--- config.mk ---
export PLATFORM = asap7
export DESIGN_NAME = pixel_feeder
export DESIGN_NICKNAME = d
export VERILOG_FILES = /design/src/rtl/pixel_pkg.sv /design/src/rtl/pixel_feeder_frame_ram.sv /design/src/rtl/pixel_feeder.sv
export SDC_FILE = /design/constraint.sdc
export NUM_CORES = 1
export LEC_CHECK = 0
export BUFFER_PORTS_ARGS = -buffer_cell BUFx2_ASAP7_75t_R
export CORE_ASPECT_RATIO = 1.2
export CORE_UTILIZATION = 56
export CORNER = WC
export CTS_CLUSTER_SIZE = 12
export DETAILED_ROUTE_END_ITERATION = 7
export GPL_ROUTABILITY_DRIVEN = 0
export PLACE_DENSITY_LB_ADDON = 0.1
export SLEW_MARGIN = 20
export SYNTH_ARGS = -nofsm -noshare
export SYNTH_HDL_FRONTEND = slang
export SYNTH_HIERARCHICAL = 1
export SYNTH_MINIMUM_KEEP_SIZE = 0
export SYNTH_SLANG_ARGS = --single-unit
export TNS_END_PERCENT = 50
--- constraint.sdc ---
# times in ps, capacitances in fF
create_clock -name clk -period 460 [get_ports clk]
set_clock_uncertainty 15 [all_clocks]
set_input_delay 69 -clock clk [delete_from_list [all_inputs] [get_ports clk]]
set_output_delay 69 -clock clk [all_outputs]
set_load 3 [all_outputs]
--- src/rtl/pixel_pkg.sv ---
// Shared state encoding and frame-size helper for the pixel feeder.
package pixel_pkg;

  typedef enum logic [1:0] {
    EMPTY   = 2'd0,
    FETCH   = 2'd1,
    PRESENT = 2'd2,
    DONE    = 2'd3
  } state_t;

  function automatic int n_pix(input int h, input int w);
    return h * w;
  endfunction

endpackage

--- src/rtl/pixel_feeder_frame_ram.sv ---
// Simple dual-port frame buffer: one write port, one registered read port.
// The array is never cleared; only the read register is reset.
module frame_ram #(
  parameter int ADDR_W = 4,
  parameter int PIX_W  = 8
) (
  input  logic              clk,
  input  logic              reset,
  input  logic              wr_en,
  input  logic [ADDR_W-1:0] wr_addr,
  input  logic [PIX_W-1:0]  wr_data,
  input  logic              rd_en,
  input  logic [ADDR_W-1:0] rd_addr,
  output logic [PIX_W-1:0]  rd_data
);

  logic [PIX_W-1:0] mem [2**ADDR_W];

  always_ff @(posedge clk) begin
    if (wr_en) begin
      mem[wr_addr] <= wr_data;
    end
  end

  // read register only updates on a fetch, so it stays stable while presented
  always_ff @(posedge clk) begin
    if (reset) begin
      rd_data <= '0;
    end else if (rd_en) begin
      rd_data <= mem[rd_addr];
    end
  end

endmodule

--- src/rtl/pixel_feeder.sv ---
// Frame buffer that loads one frame from the host and serves it in raster order.
// Optional coordinate checker built when COORD_CHECK_EN is defined.
module pixel_feeder
  import pixel_pkg::*;
#(
  parameter int img_height = 4,
  parameter int img_width  = 4,
  parameter int PIX_W      = 8,
  parameter int ADDR_W     = 4
) (
  input  logic             clk,
  input  logic             reset,
  input  logic             load_valid,
  input  logic [PIX_W-1:0] load_data,
  output logic             load_ready,
  output logic             data_pixel,
  output logic [PIX_W-1:0] pixel_out,
  input  logic             pixel_valid,
  input  logic [3:0]       x_in,
  input  logic [3:0]       y_in,
  output logic             busy,
  output logic             frame_done,
  output logic             coord_err
);

  localparam int N = n_pix(img_height, img_width);
  localparam logic [ADDR_W-1:0] LAST = ADDR_W'(N - 1);

  state_t            state;
  logic [ADDR_W-1:0] wr_ptr;
  logic [ADDR_W-1:0] rd_ptr;
  logic              wr_en;
  logic              rd_en;
  logic              accept;

  assign wr_en  = (state == EMPTY) && load_valid;
  assign rd_en  = (state == FETCH);
  assign accept = (state == PRESENT) && pixel_valid;

  frame_ram #(.ADDR_W(ADDR_W), .PIX_W(PIX_W)) u_ram (
    .clk     (clk),
    .reset   (reset),
    .wr_en   (wr_en),
    .wr_addr (wr_ptr),
    .wr_data (load_data),
    .rd_en   (rd_en),
    .rd_addr (rd_ptr),
    .rd_data (pixel_out)
  );

  // load / fetch / present / done sequencing with registered flags
  always_ff @(posedge clk) begin
    if (reset) begin
      state      <= EMPTY;
      wr_ptr     <= '0;
      rd_ptr     <= '0;
      load_ready <= 1'b1;
      data_pixel <= 1'b0;
      busy       <= 1'b0;
      frame_done <= 1'b0;
    end else begin
      case (state)
        EMPTY: begin
          if (load_valid) begin
            if (wr_ptr == LAST) begin
              wr_ptr     <= '0;
              rd_ptr     <= '0;
              load_ready <= 1'b0;
              busy       <= 1'b1;
              state      <= FETCH;
            end else begin
              wr_ptr <= wr_ptr + 1'b1;
            end
          end
        end
        FETCH: begin
          data_pixel <= 1'b1;
          state      <= PRESENT;
        end
        PRESENT: begin
          if (pixel_valid) begin
            data_pixel <= 1'b0;
            if (rd_ptr == LAST) begin
              busy       <= 1'b0;
              frame_done <= 1'b1;
              state      <= DONE;
            end else begin
              rd_ptr <= rd_ptr + 1'b1;
              state  <= FETCH;
            end
          end
        end
        DONE: begin
          frame_done <= 1'b0;
          load_ready <= 1'b1;
          state      <= EMPTY;
        end
        default: begin
          state      <= EMPTY;
          load_ready <= 1'b1;
          data_pixel <= 1'b0;
          busy       <= 1'b0;
          frame_done <= 1'b0;
        end
      endcase
    end
  end

`ifdef COORD_CHECK_EN
  logic [3:0] rd_x;
  logic [3:0] rd_y;

  // raster coordinates of rd_ptr and the sticky mismatch flag
  always_ff @(posedge clk) begin
    if (reset) begin
      rd_x      <= 4'd0;
      rd_y      <= 4'd0;
      coord_err <= 1'b0;
    end else begin
      if (wr_en && (wr_ptr == '0)) begin
        coord_err <= 1'b0;
      end else if (accept && ({y_in, x_in} != {rd_y, rd_x})) begin
        coord_err <= 1'b1;
      end
      if (wr_en && (wr_ptr == LAST)) begin
        rd_x <= 4'd0;
        rd_y <= 4'd0;
      end else if (accept && (rd_ptr != LAST)) begin
        if (rd_x == 4'(img_width - 1)) begin
          rd_x <= 4'd0;
          rd_y <= rd_y + 4'd1;
        end else begin
          rd_x <= rd_x + 4'd1;
        end
      end
    end
  end
`else
  logic unused_coord;
  assign unused_coord = ^{x_in, y_in};
  assign coord_err    = 1'b0;
`endif

endmodule

--- asap7_excerpts/config.mk ---
# Excerpt of asap7/config.mk
# A value set with ?= is a default, which the design's own settings replace.
export DONT_USE_CELLS          = *x1p*_ASAP7* *xp*_ASAP7*
export DONT_USE_CELLS          += SDF* ICG*
export IO_PLACER_H             ?= M4
export IO_PLACER_V             ?= M5
export PLACE_DENSITY ?= 0.60
export MIN_ROUTING_LAYER       ?= M2
export MIN_CLK_ROUTING_LAYER   ?= M4
export MAX_ROUTING_LAYER       ?= M7
--- asap7_excerpts/tech.lef ---
# Excerpt of asap7/lef/asap7_tech_1x_201209.lef
LAYER M2
  TYPE ROUTING ;
  DIRECTION HORIZONTAL ;
  WIDTH 0.018 ;
  PITCH 0.045 0.036 ;
END M2
LAYER M3
  TYPE ROUTING ;
  DIRECTION VERTICAL ;
  PITCH 0.036 ;
  WIDTH 0.018 ;
END M3
LAYER M4
  TYPE ROUTING ;
  DIRECTION HORIZONTAL ;
  PITCH 0.048 ;
  WIDTH 0.024 ;
END M4
LAYER M5
  TYPE ROUTING ;
  DIRECTION VERTICAL ;
  PITCH 0.048 ;
  WIDTH 0.024 ;
END M5
LAYER M6
  TYPE ROUTING ;
  DIRECTION HORIZONTAL ;
  PITCH 0.064 ;
  WIDTH 0.032 ;
END M6
LAYER M7
  TYPE ROUTING ;
  DIRECTION VERTICAL ;
  PITCH 0.064 ;
  WIDTH 0.032 ;
  TYPE ROUTING ;
  DIRECTION VERTICAL ;
END M7
# Excerpt of asap7/lef/asap7sc7p5t_28_R_1x_220121a.lef
SITE asap7sc7p5t
  CLASS CORE ;
  SIZE 0.054 BY 0.270 ;
END asap7sc7p5t
--- asap7_excerpts/setRC.tcl ---
# Excerpt of asap7/setRC.tcl
# kohm/um and fF/um, for estimates until the routed wires are extracted.
set_layer_rc -layer M2 -resistance 4.62311E-02 -capacitance 1.84542E-01
set_layer_rc -layer M3 -resistance 3.63251E-02 -capacitance 1.53955E-01
set_layer_rc -layer M4 -resistance 2.03083E-02 -capacitance 1.89434E-01
set_layer_rc -layer M5 -resistance 1.93005E-02 -capacitance 1.71593E-01
set_layer_rc -layer M6 -resistance 1.18619E-02 -capacitance 1.76146E-01
set_layer_rc -layer M7 -resistance 1.25311E-02 -capacitance 1.47030E-01
set_wire_rc -signal -resistance 3.23151E-02 -capacitance 1.73323E-01
set_wire_rc -clock -resistance 5.13971E-02 -capacitance 1.44549E-01
--- asap7_excerpts/cells.lib ---
/* An excerpt, not the whole library; the values are those that the flow read. Cells: for some kinds
   of gate, the type with the most instances after synthesis of run 1. Some cells of the worst setup
   path after layout of run 1 are included. Some of that path's arcs have their delay table, with
   only the index points near the path's slews and loads. Of an arc's conditions, only those that
   set its delay on the path are kept. Units and nominal conditions, the same in each file, are
   given once. Other cells, attributes and tables are omitted. */
/* asap7/lib/NLDM/asap7sc7p5t_INVBUF_RVT_SS_nldm_220122.lib.gz */
library (asap7sc7p5t_INVBUF_RVT_SS_nldm_211120) {
  delay_model : table_lookup;
  capacitive_load_unit (1,ff);
  leakage_power_unit : "1pW";
  time_unit : "1ps";
  voltage_unit : "1V";
  nom_temperature : 100;
  nom_voltage : 0.63;
  operating_conditions (PVT_0P63V_100C) {
    process : 1;
    temperature : 100;
    voltage : 0.63;
  }
  lu_table_template (delay_template_7x7_x1) {
    variable_1 : input_net_transition;
    variable_2 : total_output_net_capacitance;
  }
  cell (INVx1_ASAP7_75t_R) {
    area : 0.04374;
    leakage_power () {
      value : 707.158;
    }
    pin (Y) {
      direction : output;
      function : "!A";
      timing () {
        related_pin : "A";
        timing_sense : negative_unate;
        timing_type : combinational;
        cell_rise (delay_template_7x7_x1) {
          index_1 ("10, 20, 40");
          index_2 ("2.88, 5.76");
          values ( \
            "25.6911, 44.1006", \
            "29.3156, 47.7034", \
            "36.9058, 55.3468" \
          );
        }
      }
    }
    pin (A) {
      direction : input;
      capacitance : 0.578766;
    }
  }
}
/* asap7/lib/NLDM/asap7sc7p5t_OA_RVT_SS_nldm_211120.lib.gz */
library (asap7sc7p5t_OA_RVT_SS_nldm_211120) {
  lu_table_template (delay_template_7x7_x1) {
    variable_1 : input_net_transition;
    variable_2 : total_output_net_capacitance;
  }
  cell (OA211x2_ASAP7_75t_R) {
    area : 0.11664;
    pin (Y) {
      direction : output;
      function : "(A1 * B * C) + (A2 * B * C)";
      timing () {
        related_pin : "A2";
        timing_sense : positive_unate;
        timing_type : combinational;
        cell_fall (delay_template_7x7_x1) {
          index_1 ("10, 20, 40");
          index_2 ("1.44, 2.88, 5.76");
          values ( \
            "50.0065, 56.1222, 65.7965", \
            "52.4528, 58.554, 68.2722", \
            "58.2497, 64.3504, 74.0541" \
          );
        }
      }
      timing () {
        related_pin : "B";
        timing_sense : positive_unate;
        timing_type : combinational;
        when : "(A1 * A2 * C)";
        cell_fall (delay_template_7x7_x1) {
          index_1 ("80, 160");
          index_2 ("1.44, 2.88, 5.76");
          values ( \
            "79.7972, 85.8514, 95.6142", \
            "105.545, 112.206, 122.343" \
          );
        }
      }
    }
    pin (A1) {
      direction : input;
      capacitance : 0.452518;
    }
    pin (A2) {
      direction : input;
      capacitance : 0.481403;
    }
    pin (B) {
      direction : input;
      capacitance : 0.364942;
    }
    pin (C) {
      direction : input;
      capacitance : 0.375156;
    }
  }
}
/* asap7/lib/NLDM/asap7sc7p5t_SEQ_RVT_SS_nldm_220123.lib */
library (asap7sc7p5t_SEQ_RVT_SS_nldm_220123) {
  lu_table_template (delay_template_7x7) {
    variable_1 : input_net_transition;
    variable_2 : total_output_net_capacitance;
  }
  cell (DFFHQNx1_ASAP7_75t_R) {
    area : 0.2916;
    leakage_power () {
      value : 3148.24;
    }
    pin (QN) {
      direction : output;
      function : "IQN";
      timing () {
        related_pin : "CLK";
        timing_sense : non_unate;
        timing_type : rising_edge;
        cell_fall (delay_template_7x7) {
          index_1 ("20, 40");
          index_2 ("0.72, 1.44");
          values ( \
            "74.375, 82.6789", \
            "81.2066, 89.5065" \
          );
        }
      }
    }
    pin (CLK) {
      direction : input;
      capacitance : 0.446638;
    }
    pin (D) {
      direction : input;
      capacitance : 0.524726;
    }
    ff (IQN,IQNN) {
      clocked_on : "CLK";
      next_state : "!D";
    }
  }
}
/* asap7/lib/NLDM/asap7sc7p5t_SIMPLE_RVT_SS_nldm_211120.lib.gz */
library (asap7sc7p5t_SIMPLE_RVT_SS_nldm_211120) {
  lu_table_template (delay_template_7x7_x1) {
    variable_1 : input_net_transition;
    variable_2 : total_output_net_capacitance;
  }
  cell (NAND2x1_ASAP7_75t_R) {
    area : 0.08748;
    leakage_power () {
      value : 1019.9;
    }
    pin (Y) {
      direction : output;
      function : "(!A) + (!B)";
    }
    pin (A) {
      direction : input;
      capacitance : 0.924899;
    }
    pin (B) {
      direction : input;
      capacitance : 0.924444;
    }
  }
  cell (NOR2x1_ASAP7_75t_R) {
    area : 0.08748;
    pin (Y) {
      direction : output;
      function : "(!A * !B)";
      timing () {
        related_pin : "A";
        timing_sense : negative_unate;
        timing_type : combinational;
        cell_fall (delay_template_7x7_x1) {
          index_1 ("20, 40, 80");
          index_2 ("2.88, 5.76, 11.52");
          values ( \
            "28.2535, 42.3532, 70.3399", \
            "35.9602, 49.8647, 77.89", \
            "49.1963, 65.5221, 93.3472" \
          );
        }
      }
    }
    pin (A) {
      direction : input;
      capacitance : 0.940205;
    }
    pin (B) {
      direction : input;
      capacitance : 0.955654;
    }
  }
  cell (OR4x1_ASAP7_75t_R) {
    area : 0.10206;
    pin (Y) {
      direction : output;
      function : "(A) + (B) + (C) + (D)";
      timing () {
        related_pin : "A";
        timing_sense : positive_unate;
        timing_type : combinational;
        cell_fall (delay_template_7x7_x1) {
          index_1 ("10, 20, 40");
          index_2 ("1.44, 2.88");
          values ( \
            "56.9817, 67.0799", \
            "58.6737, 68.78", \
            "63.5329, 73.6193" \
          );
        }
      }
    }
    pin (A) {
      direction : input;
      capacitance : 0.553988;
    }
    pin (B) {
      direction : input;
      capacitance : 0.50988;
    }
    pin (C) {
      direction : input;
      capacitance : 0.505853;
    }
    pin (D) {
      direction : input;
      capacitance : 0.524946;
    }
  }
}
==> Word-level counts from Yosys, hierarchy flattened <==
Memory sizes are Yosys's and may differ from the RTL's. A register that Yosys moved wholly into a read port is not among the register bits.
Index checks and enable logic that the tools add are counted.
{ "word_totals": {"register_bits": 14, "ramBits": 128, "in_bits": 20, "output_inout_bits": 13, "word_cells": 59, "mem_count": 1} }
{ "memory_table": {"columns": ["name", "depth", "word_bits", "read_ports", "rd_ports_with_merged_regs", "wr", "line_no", "source"], "rows": [
  ["u_ram.mem", 16, 8, 1, 1, 1, "pixel_feeder_frame_ram.sv:17", "logic [PIX_W-1:0] mem [2**ADDR_W];"]
]} }
{ "op_classes": {"add_sub_neg": 2, "eq_ne": 10, "muxes": 26, "n_reduce_logical": 13} }
{ "ops": {"columns": ["op", "n"], "rows": [
  ["4-bit 2-to-1 mux", 5],
  ["1-bit 2-to-1 mux", 11],
  ["5-bit AND reduction", 2],
  ["3-bit AND reduction", 3],
  ["4-bit by 1-bit adder with 4-bit output, second input constant", 2],
  ["4-bit equality test, second input constant", 2],
  ["2-bit 2-to-1 mux", 4],
  ["1-bit case mux with 2 select lines", 4],
  ["2-bit case mux with 4 select lines", 1],
  ["4-bit case mux with 2 select lines", 1],
  ["2-bit nonzero test", 4],
  ["2-bit inequality test, second input constant", 3],
  ["2-bit equality test, second input constant", 2],
  ["2-bit by 1-bit inequality test with 1-bit output, second input constant", 2],
  ["2-bit AND reduction", 2],
  ["2-bit by 1-bit equality test with 1-bit output, second input constant", 1],
  ["2-bit zero test", 1],
  ["1-bit logical AND", 1]
]} }

==> Depth between registers and ports, before layout <==
Gate-level depths: netlist of run 1.
{ "logic_depth": {"ltp_word": 4, "depth_mapped": 10} }

==> Hierarchy <==
Netlist of run 1, hierarchy kept.
{ "by_module_without_submodules": {"columns": ["module", "instances", "cells_per_inst", "area_per_inst_um2", "seq_area_each_um2"], "rows": [
  ["frame_ram", 1, 715, 92.379, 39.658],
  ["pixel_feeder", 1, 85, 10.206, 4.082]
]} }

==> Worst setup path after synthesis of run 1 <==
Ideal clock, no wire load.
{ "synth_timing": {"path_kind": "flip-flop to flip-flop", "start": "reg state[1]", "end": "mem u_ram.mem[0][5]", "arrival_ps": 447.5, "required_ps": 416.6, "slack_ps": -30.8, "stages_incl_launch_ff": 11, "path_buffers": 3, "period_less_slack_ps": 490.8, "path_cell_list": "DFFHQNx1 > BUFx3 > NAND3x1 > INVx1 > INVx1 > OR3x1 > OR3x1 > BUFx3 > BUFx2 > NAND2x1 > OA21x2"} }
{ "synth_via": {"elab_chain_cells": 4} }
{ "synth_lines": {"columns": ["element", "line_no", "source"], "rows": [
  ["from (decl)", "pixel_feeder.sv:29", "state_t state;"],
  ["from (signal assigned)", "pixel_feeder.sv:54", "state <= EMPTY;"],
  ["from (signal assigned)", "pixel_feeder.sv:70", "state <= FETCH;"],
  ["from (signal assigned)", "pixel_feeder.sv:78", "state <= PRESENT;"],
  ["2-bit zero test", "pixel_feeder.sv:36", "assign wr_en = (state == EMPTY) && load_valid;"],
  ["1-bit logical AND", "pixel_feeder.sv:36", null],
  ["via wr_en", "pixel_feeder.sv:32", "logic wr_en;"],
  ["1-bit 2-to-1 mux", "pixel_feeder_frame_ram.sv:20", "if (wr_en) begin"],
  ["1-bit 2-to-1 mux (implied by the code)", "pixel_feeder_frame_ram.sv:21", "mem[wr_addr] <= wr_data;"],
  ["to (decl)", "pixel_feeder_frame_ram.sv:17", null]
]} }
The timed path passes the listed nets, and every way through them passes these cells.

==> The excerpt's cells in the synthesized netlist of run 1 <==
{ "synth_cell_usage": {"columns": ["lib_cell", "n", "total_area_um2"], "rows": [
  ["NAND2x1", 153, 13.384],
  ["DFFHQNx1", 150, 43.740],
  ["INVx1", 78, 3.412],
  ["NOR2x1", 58, 5.074],
  ["OA211x2", 57, 6.648],
  ["OR4x1", 18, 1.837],
  ["types not in the excerpt (24)", 286, 28.489],
  ["all cells", 800, 102.585]
]} }

==> Cell delays on the worst setup path of the routed design of run 1 <==
Extracted parasitics: loads include the wires, and delays are computed at the effective capacitance, not at the whole load.
{ "layout_path_start": {"path_kind": "flip-flop to flip-flop", "launch_clk_at_ps": 123.7} }
{ "layout_arcs": {"columns": ["lib_cell", "arc", "edges", "wire_delay_in_ps", "input_slew_ps", "output_load_fF", "cell_delay_ps", "out_arrival_ps"], "rows": [
  ["DFFHQNx1", "CLK -> QN", "rise -> fall", 0.0, 23.8, 1.25, 81.7, 205.5],
  ["INVx1", "A -> Y", "fall -> rise", 0.1, 37.2, 3.60, 40.3, 245.9],
  ["NOR2x1", "A -> Y", "rise -> fall", 0.3, 59.6, 10.74, 78.7, 324.9],
  ["OA211x2", "B -> Y", "fall -> fall", 6.1, 128.5, 1.82, 97.0, 427.9],
  ["OR4x1", "A -> Y", "fall -> fall", 0.4, 28.8, 1.79, 63.1, 491.4],
  ["OA211x2", "A2 -> Y", "fall -> fall", 0.4, 34.1, 1.00, 54.7, 546.5]
]} }
{ "layout_capture": {"arrival_ps": 546.6, "required_ps": 557.6, "slack_ps": 11.0} }

==> results of run 1 <==
sequential cells by signal, indices dropped and copies added (netlist names):
signal	count
wr_ptr	4
load_ready	1
u_ram/rd_data	8
frame_done	1
data_pixel	1
rd_ptr	4
state	2
u_ram/mem	128
busy	1
logic make-up after synthesis:
family	Yosys count
simple gates	284
compound gates	216
other cells	1
flops	150
buf+inv	149
through the flow:
stage | total power (uW) | worst slack (ps) | utilization, %
CTS | 773.8 | 4.326 | 61.18
finish | 772.2 | 11.01 | 61.35
global route | 789.7 | -4.040 | 61.35
floorplan | 458.0 | -3.189 | -
detailed placement | 468.6 | 16.70 | 57.87
global placement | 467.3 | 17.77 | 57.87
repair_timing:
action                                  4_1_cts  5_1_grt
resized for setup                             0        2
endpoints found under the setup margin        0       15
hold buffers                                  2        1
setup buffers                                 0        2
hold endpoints to repair                     13        6
power by group:
part / internal, uW / total, uW / leakage (uW) / switching, uW
sequential: 356 / 380 / 0.467 / 23.3
clock: 200 / 312 / 0.119 / 112
combinational: 46.6 / 80.4 / 0.857 / 32.9
total: 603 / 772 / 1.44 / 168
layer usage:
layer  wire [um]  track usage, %  vias to the layer above  share of wire [%]
M7             0               0                        -                  0
M6             0               0                        0                  0
M5            22           2.042                        0                1.1
M4           139           2.544                       25                7.2
M3           930           19.78                      321                 48
M2           834           23.39                     3743                 43
M1             -               -                     2679                  -
cells in the final DEF (no fill, tap or decap), drive strengths merged, types with 18 or more instances in the layout:
| cell type | count |
|---|---|
| INV | 84 |
| BUF | 89 |
| DFFHQN | 150 |
| OA211 | 57 |
| AO21 | 67 |
| OA21 | 71 |
| OR4 | 18 |
| NOR2 | 58 |
| AND3 | 23 |
| NAND2 | 153 |
worst max-delay path, cell delays in order, from the launching register on:
cell	delay (ps)
DFFHQNx1_ASAP7_75t_R	82
INVx1_ASAP7_75t_R	40
NOR2x1_ASAP7_75t_R	79
OA211x2_ASAP7_75t_R	97
OR4x1_ASAP7_75t_R	63
OA211x2_ASAP7_75t_R	55
worst min path at each step:
stage | start | end | slack, ps | cells past startpoint
2_1_floorplan | load_ready | load_ready | 59 | 1
3_3_place_gp | load_ready | load_ready | 61 | 1
3_5_place_dp | load_ready | load_ready | 62 | 1
4_1_cts | load_data[5] | u_ram/mem[14][5] | 0.5 | 2
5_1_grt | load_data[2] | u_ram/mem[10][2] | 2 | 2
6_report | load_data[2] | u_ram/mem[14][2] | 6 | 2
layout make-up:
type	instances	area [um2]	share of cell area (%)
multi-input cells	500	48.22	43.78
flip-flops and latches	150	43.74	39.71
clock buffers	28	5.628	5.110
repair buffers	61	5.322	4.832
inverters	81	3.805	3.455
well taps	108	3.149	2.859
clock inverters	2	0.1750	0.1589
repair inverters	1	0.05832	0.05295
tie cells	1	0.04374	0.03971
==> flow_summary.html, run 1 <==
<table>
<tr><th>Metric</th><th>Value</th></tr>
<tr><th colspan="2">Run status</th></tr>
<tr><td>Result of the run</td><td>complete, no violations</td></tr>
<tr><th colspan="2">Finish</th></tr>
<tr><td># diodes</td><td>0</td></tr>
<tr><td>Layout-stage area growth over the synthesis result</td><td>7.362%</td></tr>
<tr><td>Net count of the finished layout</td><td>833</td></tr>
<tr><td>Non-filler cells, final</td><td>932</td></tr>
<tr><td>Proportion of layout cells with a drive suffix above 1</td><td>30.70%</td></tr>
<tr><td>Number of fill cells</td><td>925</td></tr>
<tr><td>Fin area</td><td>110.1 um2</td></tr>
<tr><th colspan="2">Floorplanning</th></tr>
<tr><td>Top-Level Pins</td><td>33</td></tr>
<tr><td>Starting density of the core</td><td>57.15%</td></tr>
<tr><td>Area of the core</td><td>179.5 um2</td></tr>
<tr><td>Std cell rows</td><td>54</td></tr>
<tr><td>Die Width</td><td>14.36 um</td></tr>
<tr><td>Die boundary height</td><td>16.83 um</td></tr>
<tr><td>Die area</td><td>241.5 um2</td></tr>
<tr><th colspan="2">Route</th></tr>
<tr><td>Number of antenna-violating nets in the routed design</td><td>0</td></tr>
<tr><td>Avg Vias per Cell</td><td>7.262</td></tr>
<tr><td>DR WL/cell</td><td>2.069 um</td></tr>
<tr><td>Aggregate routed wire length</td><td>1928 um</td></tr>
<tr><td>1st-iter DRT viols</td><td>155</td></tr>
<tr><td>Vias post-DR</td><td>6768</td></tr>
<tr><td>Length of the first detailed-routing pass in iterations</td><td>4</td></tr>
<tr><td>Count of unresolved DRC violations after routing</td><td>0</td></tr>
<tr><th colspan="2">Synthesis</th></tr>
<tr><td>Compound-cell area share of the yosys netlist</td><td>22.02%</td></tr>
<tr><td>Largest family of logic cells by synthesized area</td><td>simple AND/OR/NAND/NOR gates</td></tr>
<tr><td>Cell with the most instances after synthesis</td><td>NAND2x1_ASAP7_75t_R</td></tr>
<tr><td>Post-synthesis net count</td><td>820</td></tr>
<tr><td>Primary FF master, synth</td><td>DFFHQNx1_ASAP7_75t_R</td></tr>
<tr><td>Flop and latch count out of synthesis</td><td>150</td></tr>
<tr><td>YS warnings</td><td>33</td></tr>
<tr><td>Synthesized-area fraction occupied by and/or/nand/nor cells</td><td>24.80%</td></tr>
<tr><td>Leading post-synthesis cells by instance count</td><td>NAND2x1_ASAP7_75t_R, DFFHQNx1_ASAP7_75t_R, INVx1_ASAP7_75t_R, OA21x2_ASAP7_75t_R, AO21x1_ASAP7_75t_R</td></tr>
<tr><td>Largest cells by area after synthesis</td><td>DFFHQNx1_ASAP7_75t_R, NAND2x1_ASAP7_75t_R, OA21x2_ASAP7_75t_R, OA211x2_ASAP7_75t_R, AO21x1_ASAP7_75t_R</td></tr>
<tr><td>Count of mapped cells out of synthesis</td><td>800</td></tr>
<tr><td>Area share of xor/xnor cells in the synthesized design</td><td>0%</td></tr>
<tr><td>Asr flop ratio synth</td><td>0%</td></tr>
<tr><td>Cell type with the largest total area after synthesis</td><td>DFFHQNx1_ASAP7_75t_R</td></tr>
<tr><td>Post-synth design cell area</td><td>102.6 um2</td></tr>
<tr><td>Avg Inst Size Synth</td><td>0.1282 um2</td></tr>
<tr><td>Synth cell types</td><td>30</td></tr>
<tr><td>Fraction of the mapped netlist area in adder cells</td><td>0%</td></tr>
<tr><td>Area share of the largest cell type after synthesis</td><td>42.64%</td></tr>
<tr><td>Sequential fraction of the synthesis area</td><td>42.64%</td></tr>
<tr><th colspan="2">Setup path</th></tr>
<tr><td>Worst Setup Start Kind</td><td>register</td></tr>
<tr><td>Largest driver fanout on the critical path</td><td>16</td></tr>
<tr><td>Crit end category</td><td>register</td></tr>
<tr><td>Kind of critical path</td><td>register to register</td></tr>
<tr><td>Critical path destination</td><td>u_ram/rd_data[4]</td></tr>
<tr><td>Arrival time at the worst endpoint</td><td>547 ps</td></tr>
<tr><td>Slack of the worst reg-to-reg path</td><td>11 ps</td></tr>
<tr><td>Reg-to-Reg End</td><td>u_ram/rd_data[4]</td></tr>
<tr><td>Worst R2R Start</td><td>rd_ptr[0]</td></tr>
<tr><td>Logic depth of the worst register-to-register path</td><td>5</td></tr>
<tr><td>Worst EP required</td><td>558 ps</td></tr>
<tr><td>Critical path origin</td><td>rd_ptr[0]</td></tr>
<tr><th colspan="2">Flow run</th></tr>
<tr><td>Max Cap Viol</td><td>0</td></tr>
<tr><th colspan="2">Power and ir drop</th></tr>
<tr><td>Lkg Pwr</td><td>1.443 uW</td></tr>
<tr><td>Worst vdd rail ir drop</td><td>2.180 mV</td></tr>
<tr><td>Total power per unit cell area</td><td>7012 nW/um2</td></tr>
<tr><th colspan="2">Place</th></tr>
<tr><td>Hpwl dp</td><td>1290 um</td></tr>
<tr><td>Count of port buffers added during placement</td><td>23</td></tr>
<tr><td>Cell Area, Placed</td><td>103.9 um2</td></tr>
<tr><td>Placed Cells</td><td>896</td></tr>
<tr><th colspan="2">GRT</th></tr>
<tr><td>Number of global-route vias before repair</td><td>6118</td></tr>
<tr><td>Global-route wire length before repair</td><td>3018 um</td></tr>
<tr><td>Grt ovf</td><td>0</td></tr>
<tr><td>Largest net degree at the start of global routing</td><td>22</td></tr>
<tr><td>Global routing usage summed across all routing layers</td><td>9.826%</td></tr>
<tr><th colspan="2">STA</th></tr>
<tr><td>Final total negative setup slack</td><td>0 ps</td></tr>
<tr><td>Slew Limit Headroom</td><td>46.33%</td></tr>
<tr><td>Transition time at the pin with the least slew margin</td><td>171.8 ps</td></tr>
<tr><td>Number of setup violations in the final report</td><td>0</td></tr>
<tr><td>Final Hold Fails</td><td>0</td></tr>
<tr><td>Maximum clock frequency</td><td>2.227 GHz</td></tr>
<tr><td>Share of the cycle needed by the critical path after routing</td><td>97.61%</td></tr>
<tr><td>Time the final worst path needs with I/O delays and setup</td><td>449.0 ps</td></tr>
<tr><td>Pins Over Slew Limit</td><td>0</td></tr>
<tr><td>RSZ-0062 raised after global routing</td><td>true</td></tr>
<tr><td>Final hold slack</td><td>6.300 ps</td></tr>
<tr><th colspan="2">CTS</th></tr>
<tr><td>CTS buffer count</td><td>17</td></tr>
<tr><td>Clock latency on the worst-skew pair</td><td>125 ps</td></tr>
<tr><td>Buffer type at the clock tree root</td><td>BUFx4_ASAP7_75t_R</td></tr>
<tr><td>Clock tree from TritonCTS</td><td>done</td></tr>
<tr><td>Clock transition at the registers of the reported paths</td><td>24 ps</td></tr>
<tr><td>Max clock buf depth</td><td>2</td></tr>
<tr><td>H-tree depth</td><td>4</td></tr>
<tr><td>Number of sinks on the clock net</td><td>150</td></tr>
<tr><th colspan="2">Min path</th></tr>
<tr><td>Min-delay worst type</td><td>primary input to register</td></tr>
</table>
(Power assumes the default switching activity.)
==> run 2: changes to the inputs <==
--- a/config.mk
+++ b/config.mk
@@ -6,7 +6,7 @@
 export NUM_CORES = 1
 export LEC_CHECK = 0
 export BUFFER_PORTS_ARGS = -buffer_cell BUFx2_ASAP7_75t_R
-export CORE_ASPECT_RATIO = 1.2
+export CORE_ASPECT_RATIO = 1.25
 export CORE_UTILIZATION = 56
 export CORNER = WC
 export CTS_CLUSTER_SIZE = 12
==> flow_summary.html, run 2 (synthesized netlist as in run 1, its figures left out) <==
<table>
<tr><th>Metric</th><th>Value</th></tr>
<tr><th colspan="2">GRT</th></tr>
<tr><td>Number of global-route vias before repair</td><td>6166 (+0.78%)</td></tr>
<tr><td>Grt ovf</td><td>0 (unchanged)</td></tr>
<tr><td>Largest net degree at the start of global routing</td><td>23 (+4.5%)</td></tr>
<tr><td>Global-route wire length before repair</td><td>3032 um (+0.46%)</td></tr>
<tr><td>Global routing usage summed across all routing layers</td><td>9.791% (-0.035 points)</td></tr>
<tr><th colspan="2">Route</th></tr>
<tr><td>M3 wire len</td><td>918 um (-1.3%)</td></tr>
<tr><td>1st-iter DRT viols</td><td>161 (+3.9%)</td></tr>
<tr><td>Vias post-DR</td><td>6533 (-3.5%)</td></tr>
<tr><td>Detailed-routing wirelength on M2</td><td>809 um (-3.0%)</td></tr>
<tr><td>Length of the first detailed-routing pass in iterations</td><td>4 (unchanged)</td></tr>
<tr><td>DR WL/cell</td><td>2.031 um (-1.8%)</td></tr>
<tr><td>Total length of routed M4 wires</td><td>127 um (-8.6%)</td></tr>
<tr><td>Number of antenna-violating nets in the routed design</td><td>0 (unchanged)</td></tr>
<tr><td>Aggregate routed wire length</td><td>1885 um (-2.2%)</td></tr>
<tr><td>Avg Vias per Cell</td><td>7.040 (-3.1%)</td></tr>
<tr><td>Count of unresolved DRC violations after routing</td><td>0 (unchanged)</td></tr>
<tr><th colspan="2">Finish</th></tr>
<tr><td>Top library cells by usage in the layout, fill and taps aside</td><td>NAND2x1_ASAP7_75t_R, DFFHQNx1_ASAP7_75t_R, INVx1_ASAP7_75t_R</td></tr>
<tr><td>Proportion of layout cells with a drive suffix above 1</td><td>30.56% (-0.14 points)</td></tr>
<tr><td>Most common cell after layout, fill and taps aside</td><td>NAND2x1_ASAP7_75t_R</td></tr>
<tr><td>Number of flip-flops in the largest register</td><td>128 (unchanged)</td></tr>
<tr><td>Sequential cell area in the final layout</td><td>43.74 um2 (unchanged)</td></tr>
<tr><td>Non-filler cells, final</td><td>928 (-0.43%)</td></tr>
<tr><td>Number of fill cells</td><td>940 (+1.6%)</td></tr>
<tr><td>Registers with the highest flip-flop counts</td><td>u_ram/mem x128, u_ram/rd_data x8</td></tr>
<tr><td>Net count of the finished layout</td><td>825 (-0.96%)</td></tr>
<tr><td>Layout-stage area growth over the synthesis result</td><td>6.679%</td></tr>
<tr><td>Multi-input combinational cell area</td><td>48.33 um2 (+0.24%)</td></tr>
<tr><td># diodes</td><td>0 (unchanged)</td></tr>
<tr><td>Register bank with the most flops</td><td>u_ram/mem</td></tr>
<tr><th colspan="2">Setup path</th></tr>
<tr><td>Reg-to-Reg End</td><td>u_ram/mem[7][1]</td></tr>
<tr><td>Crit end category</td><td>register</td></tr>
<tr><td>Largest driver fanout on the critical path</td><td>16 (unchanged)</td></tr>
<tr><td>Worst Setup Start Kind</td><td>register</td></tr>
<tr><td>Worst EP required</td><td>560 ps (+2 ps)</td></tr>
<tr><td>Kind of critical path</td><td>register to register</td></tr>
<tr><td>Worst R2R Start</td><td>wr_ptr[3]</td></tr>
<tr><td>Logic depth of the worst register-to-register path</td><td>7 (+2)</td></tr>
<tr><td>Slack of the worst reg-to-reg path</td><td>17 ps (+6 ps)</td></tr>
<tr><td>Arrival time at the worst endpoint</td><td>543 ps (-3 ps)</td></tr>
<tr><th colspan="2">Min path</th></tr>
<tr><td>Min-delay worst type</td><td>primary input to register</td></tr>
<tr><td>Worst Hold Launch</td><td>reset</td></tr>
<tr><td>Sink of the worst hold path</td><td>wr_ptr[2]</td></tr>
<tr><td>Number of instances on the worst hold path</td><td>3 (+1)</td></tr>
<tr><th colspan="2">Power and ir drop</th></tr>
<tr><td>Overall Power</td><td>761.0 uW (-1.5%)</td></tr>
<tr><td>Total power per unit cell area</td><td>6954 nW/um2 (-0.82%)</td></tr>
<tr><td>Worst vdd rail ir drop</td><td>2.865 mV (+31%)</td></tr>
<tr><td>Lkg Pwr</td><td>1.416 uW (-1.9%)</td></tr>
<tr><th colspan="2">Run status</th></tr>
<tr><td>Result of the run</td><td>complete, no violations</td></tr>
<tr><th colspan="2">CTS</th></tr>
<tr><td>Max clock buf depth</td><td>2 (unchanged)</td></tr>
<tr><td>Clock transition at the registers of the reported paths</td><td>23 ps (about the same)</td></tr>
<tr><td>CTS buffer count</td><td>17 (unchanged)</td></tr>
<tr><td>Buffer type at the clock tree root</td><td>BUFx4_ASAP7_75t_R</td></tr>
<tr><td>Clock latency on the worst-skew pair</td><td>123 ps (about the same)</td></tr>
<tr><td>H-tree depth</td><td>4 (unchanged)</td></tr>
<tr><td>Clock tree from TritonCTS</td><td>done</td></tr>
<tr><td>Number of sinks on the clock net</td><td>150 (unchanged)</td></tr>
<tr><th colspan="2">Floorplanning</th></tr>
<tr><td>Die boundary height</td><td>17.13 um (+1.8%)</td></tr>
<tr><td>Die Width</td><td>14.11 um (-1.7%)</td></tr>
<tr><td>Area of the core</td><td>178.8 um2 (-0.38%)</td></tr>
<tr><td>Top-Level Pins</td><td>33 (unchanged)</td></tr>
<tr><td>Starting density of the core</td><td>57.37% (+0.22 points)</td></tr>
<tr><td>Std cell rows</td><td>55 (+1.9%)</td></tr>
<tr><td>Die area</td><td>241.6 um2 (about the same)</td></tr>
<tr><th colspan="2">Place</th></tr>
<tr><td>Count of port buffers added during placement</td><td>23 (unchanged)</td></tr>
<tr><td>Placed Cells</td><td>893 (-0.33%)</td></tr>
<tr><td>Post-Place Worst Slack</td><td>16.15 ps (-0.5446 ps)</td></tr>
<tr><td>Hpwl dp</td><td>1272 um (-1.3%)</td></tr>
<tr><th colspan="2">Flow run</th></tr>
<tr><td>Max Cap Viol</td><td>0 (unchanged)</td></tr>
<tr><th colspan="2">STA</th></tr>
<tr><td>Transition time at the pin with the least slew margin</td><td>127.6 ps (-44.13 ps)</td></tr>
<tr><td>Number of setup violations in the final report</td><td>0 (unchanged)</td></tr>
<tr><td>Maximum clock frequency</td><td>2.255 GHz (+1.2%)</td></tr>
<tr><td>Slew Limit Headroom</td><td>60.12% (+14 points)</td></tr>
<tr><td>Final Hold Fails</td><td>0 (unchanged)</td></tr>
<tr><td>Final hold slack</td><td>5.743 ps (-0.5568 ps)</td></tr>
<tr><td>Worst setup slack after layout</td><td>16.52 ps (+5.507 ps)</td></tr>
<tr><td>Pins Over Slew Limit</td><td>0 (unchanged)</td></tr>
<tr><td>Time the final worst path needs with I/O delays and setup</td><td>443.5 ps (-5.507 ps)</td></tr>
<tr><td>Share of the cycle needed by the critical path after routing</td><td>96.41% (-1.2 points)</td></tr>
<tr><td>RSZ-0062 raised after global routing</td><td>false</td></tr>
</table>
==> run 2: changes by cell type in the layout (fill, tap and decap cells not counted), moves of 2 or more <==
cell                previous run  this run
BUFx10_ASAP7_75t_R            24        18
BUFx2_ASAP7_75t_R             42        39
BUFx3_ASAP7_75t_R              9         5
BUFx5_ASAP7_75t_R              2         4
BUFx6f_ASAP7_75t_R             9         7
INVx3_ASAP7_75t_R              1         6
NOR2x1_ASAP7_75t_R            58        56
NOR2x2_ASAP7_75t_R             0         2
==> run 2: worst max-delay path by stage <==
stage,from,end,cells after the start
3_3_place_gp,rd_ptr[2],u_ram/rd_data[6],5
2_1_floorplan,state[0],u_ram/rd_data[6],8
6_report,wr_ptr[3],u_ram/mem[7][1],7
4_1_cts,rd_ptr[2],u_ram/rd_data[6],5
5_1_grt,wr_ptr[3],u_ram/mem[7][1],7
3_5_place_dp,rd_ptr[2],u_ram/rd_data[6],5
==> run 2: report_power, final <==
group	switching (uW)	total (uW)	internal [uW]
logic	33.4	80.8	46.6
clock network	118	301	182
registers	23.2	380	356
total	175	761	585
==> run 2: final cells by class <==
type | count | share of cell area [%]
clock buffer | 24 | 4.530
clock inverter | 8 | 0.5995
inverter | 81 | 3.477
multi-input combinational | 500 | 44.16
sequential | 150 | 39.97
tap | 110 | 2.931
tie | 1 | 0.03997
timing repair buffer | 54 | 4.290
==> run 2: timing repair <==
action,4_1_cts,5_1_grt
hold endpoints to repair,2,8
hold buffers,1,2
setup endpoints to repair,0,16
setup buffers,0,0
resized for setup,0,4
==> run 2: stage by stage <==
stage / TNS [ps] / instance area, um2 / util [%]
detailed placement: 0 / 103.5 / 57.86
floorplan: -3.189 / 102.9 / -
global route: 0 / 109.4 / 61.20
finish: 0 / 109.4 / 61.20
global placement: 0 / 103.5 / 57.86
CTS: 0 / 109.1 / 61.04
==> run 2: worst max-delay path, cell delays in order (launching register included) <==
cell and delay, ps:
DFFHQNx1_ASAP7_75t_R 91, INVx1_ASAP7_75t_R 48, INVx1_ASAP7_75t_R 41, AND2x2_ASAP7_75t_R 64
AND4x1_ASAP7_75t_R 53, BUFx3_ASAP7_75t_R 55, NOR2x1_ASAP7_75t_R 28, AO21x1_ASAP7_75t_R 36
==> run 2: per-layer routing <==
metal,GRT usage [%],part of all wire (%)
M6,0,0
M7,0,0
M5,2.091,1.6
M4,2.873,6.7
M2,23.77,43
M3,19.09,49
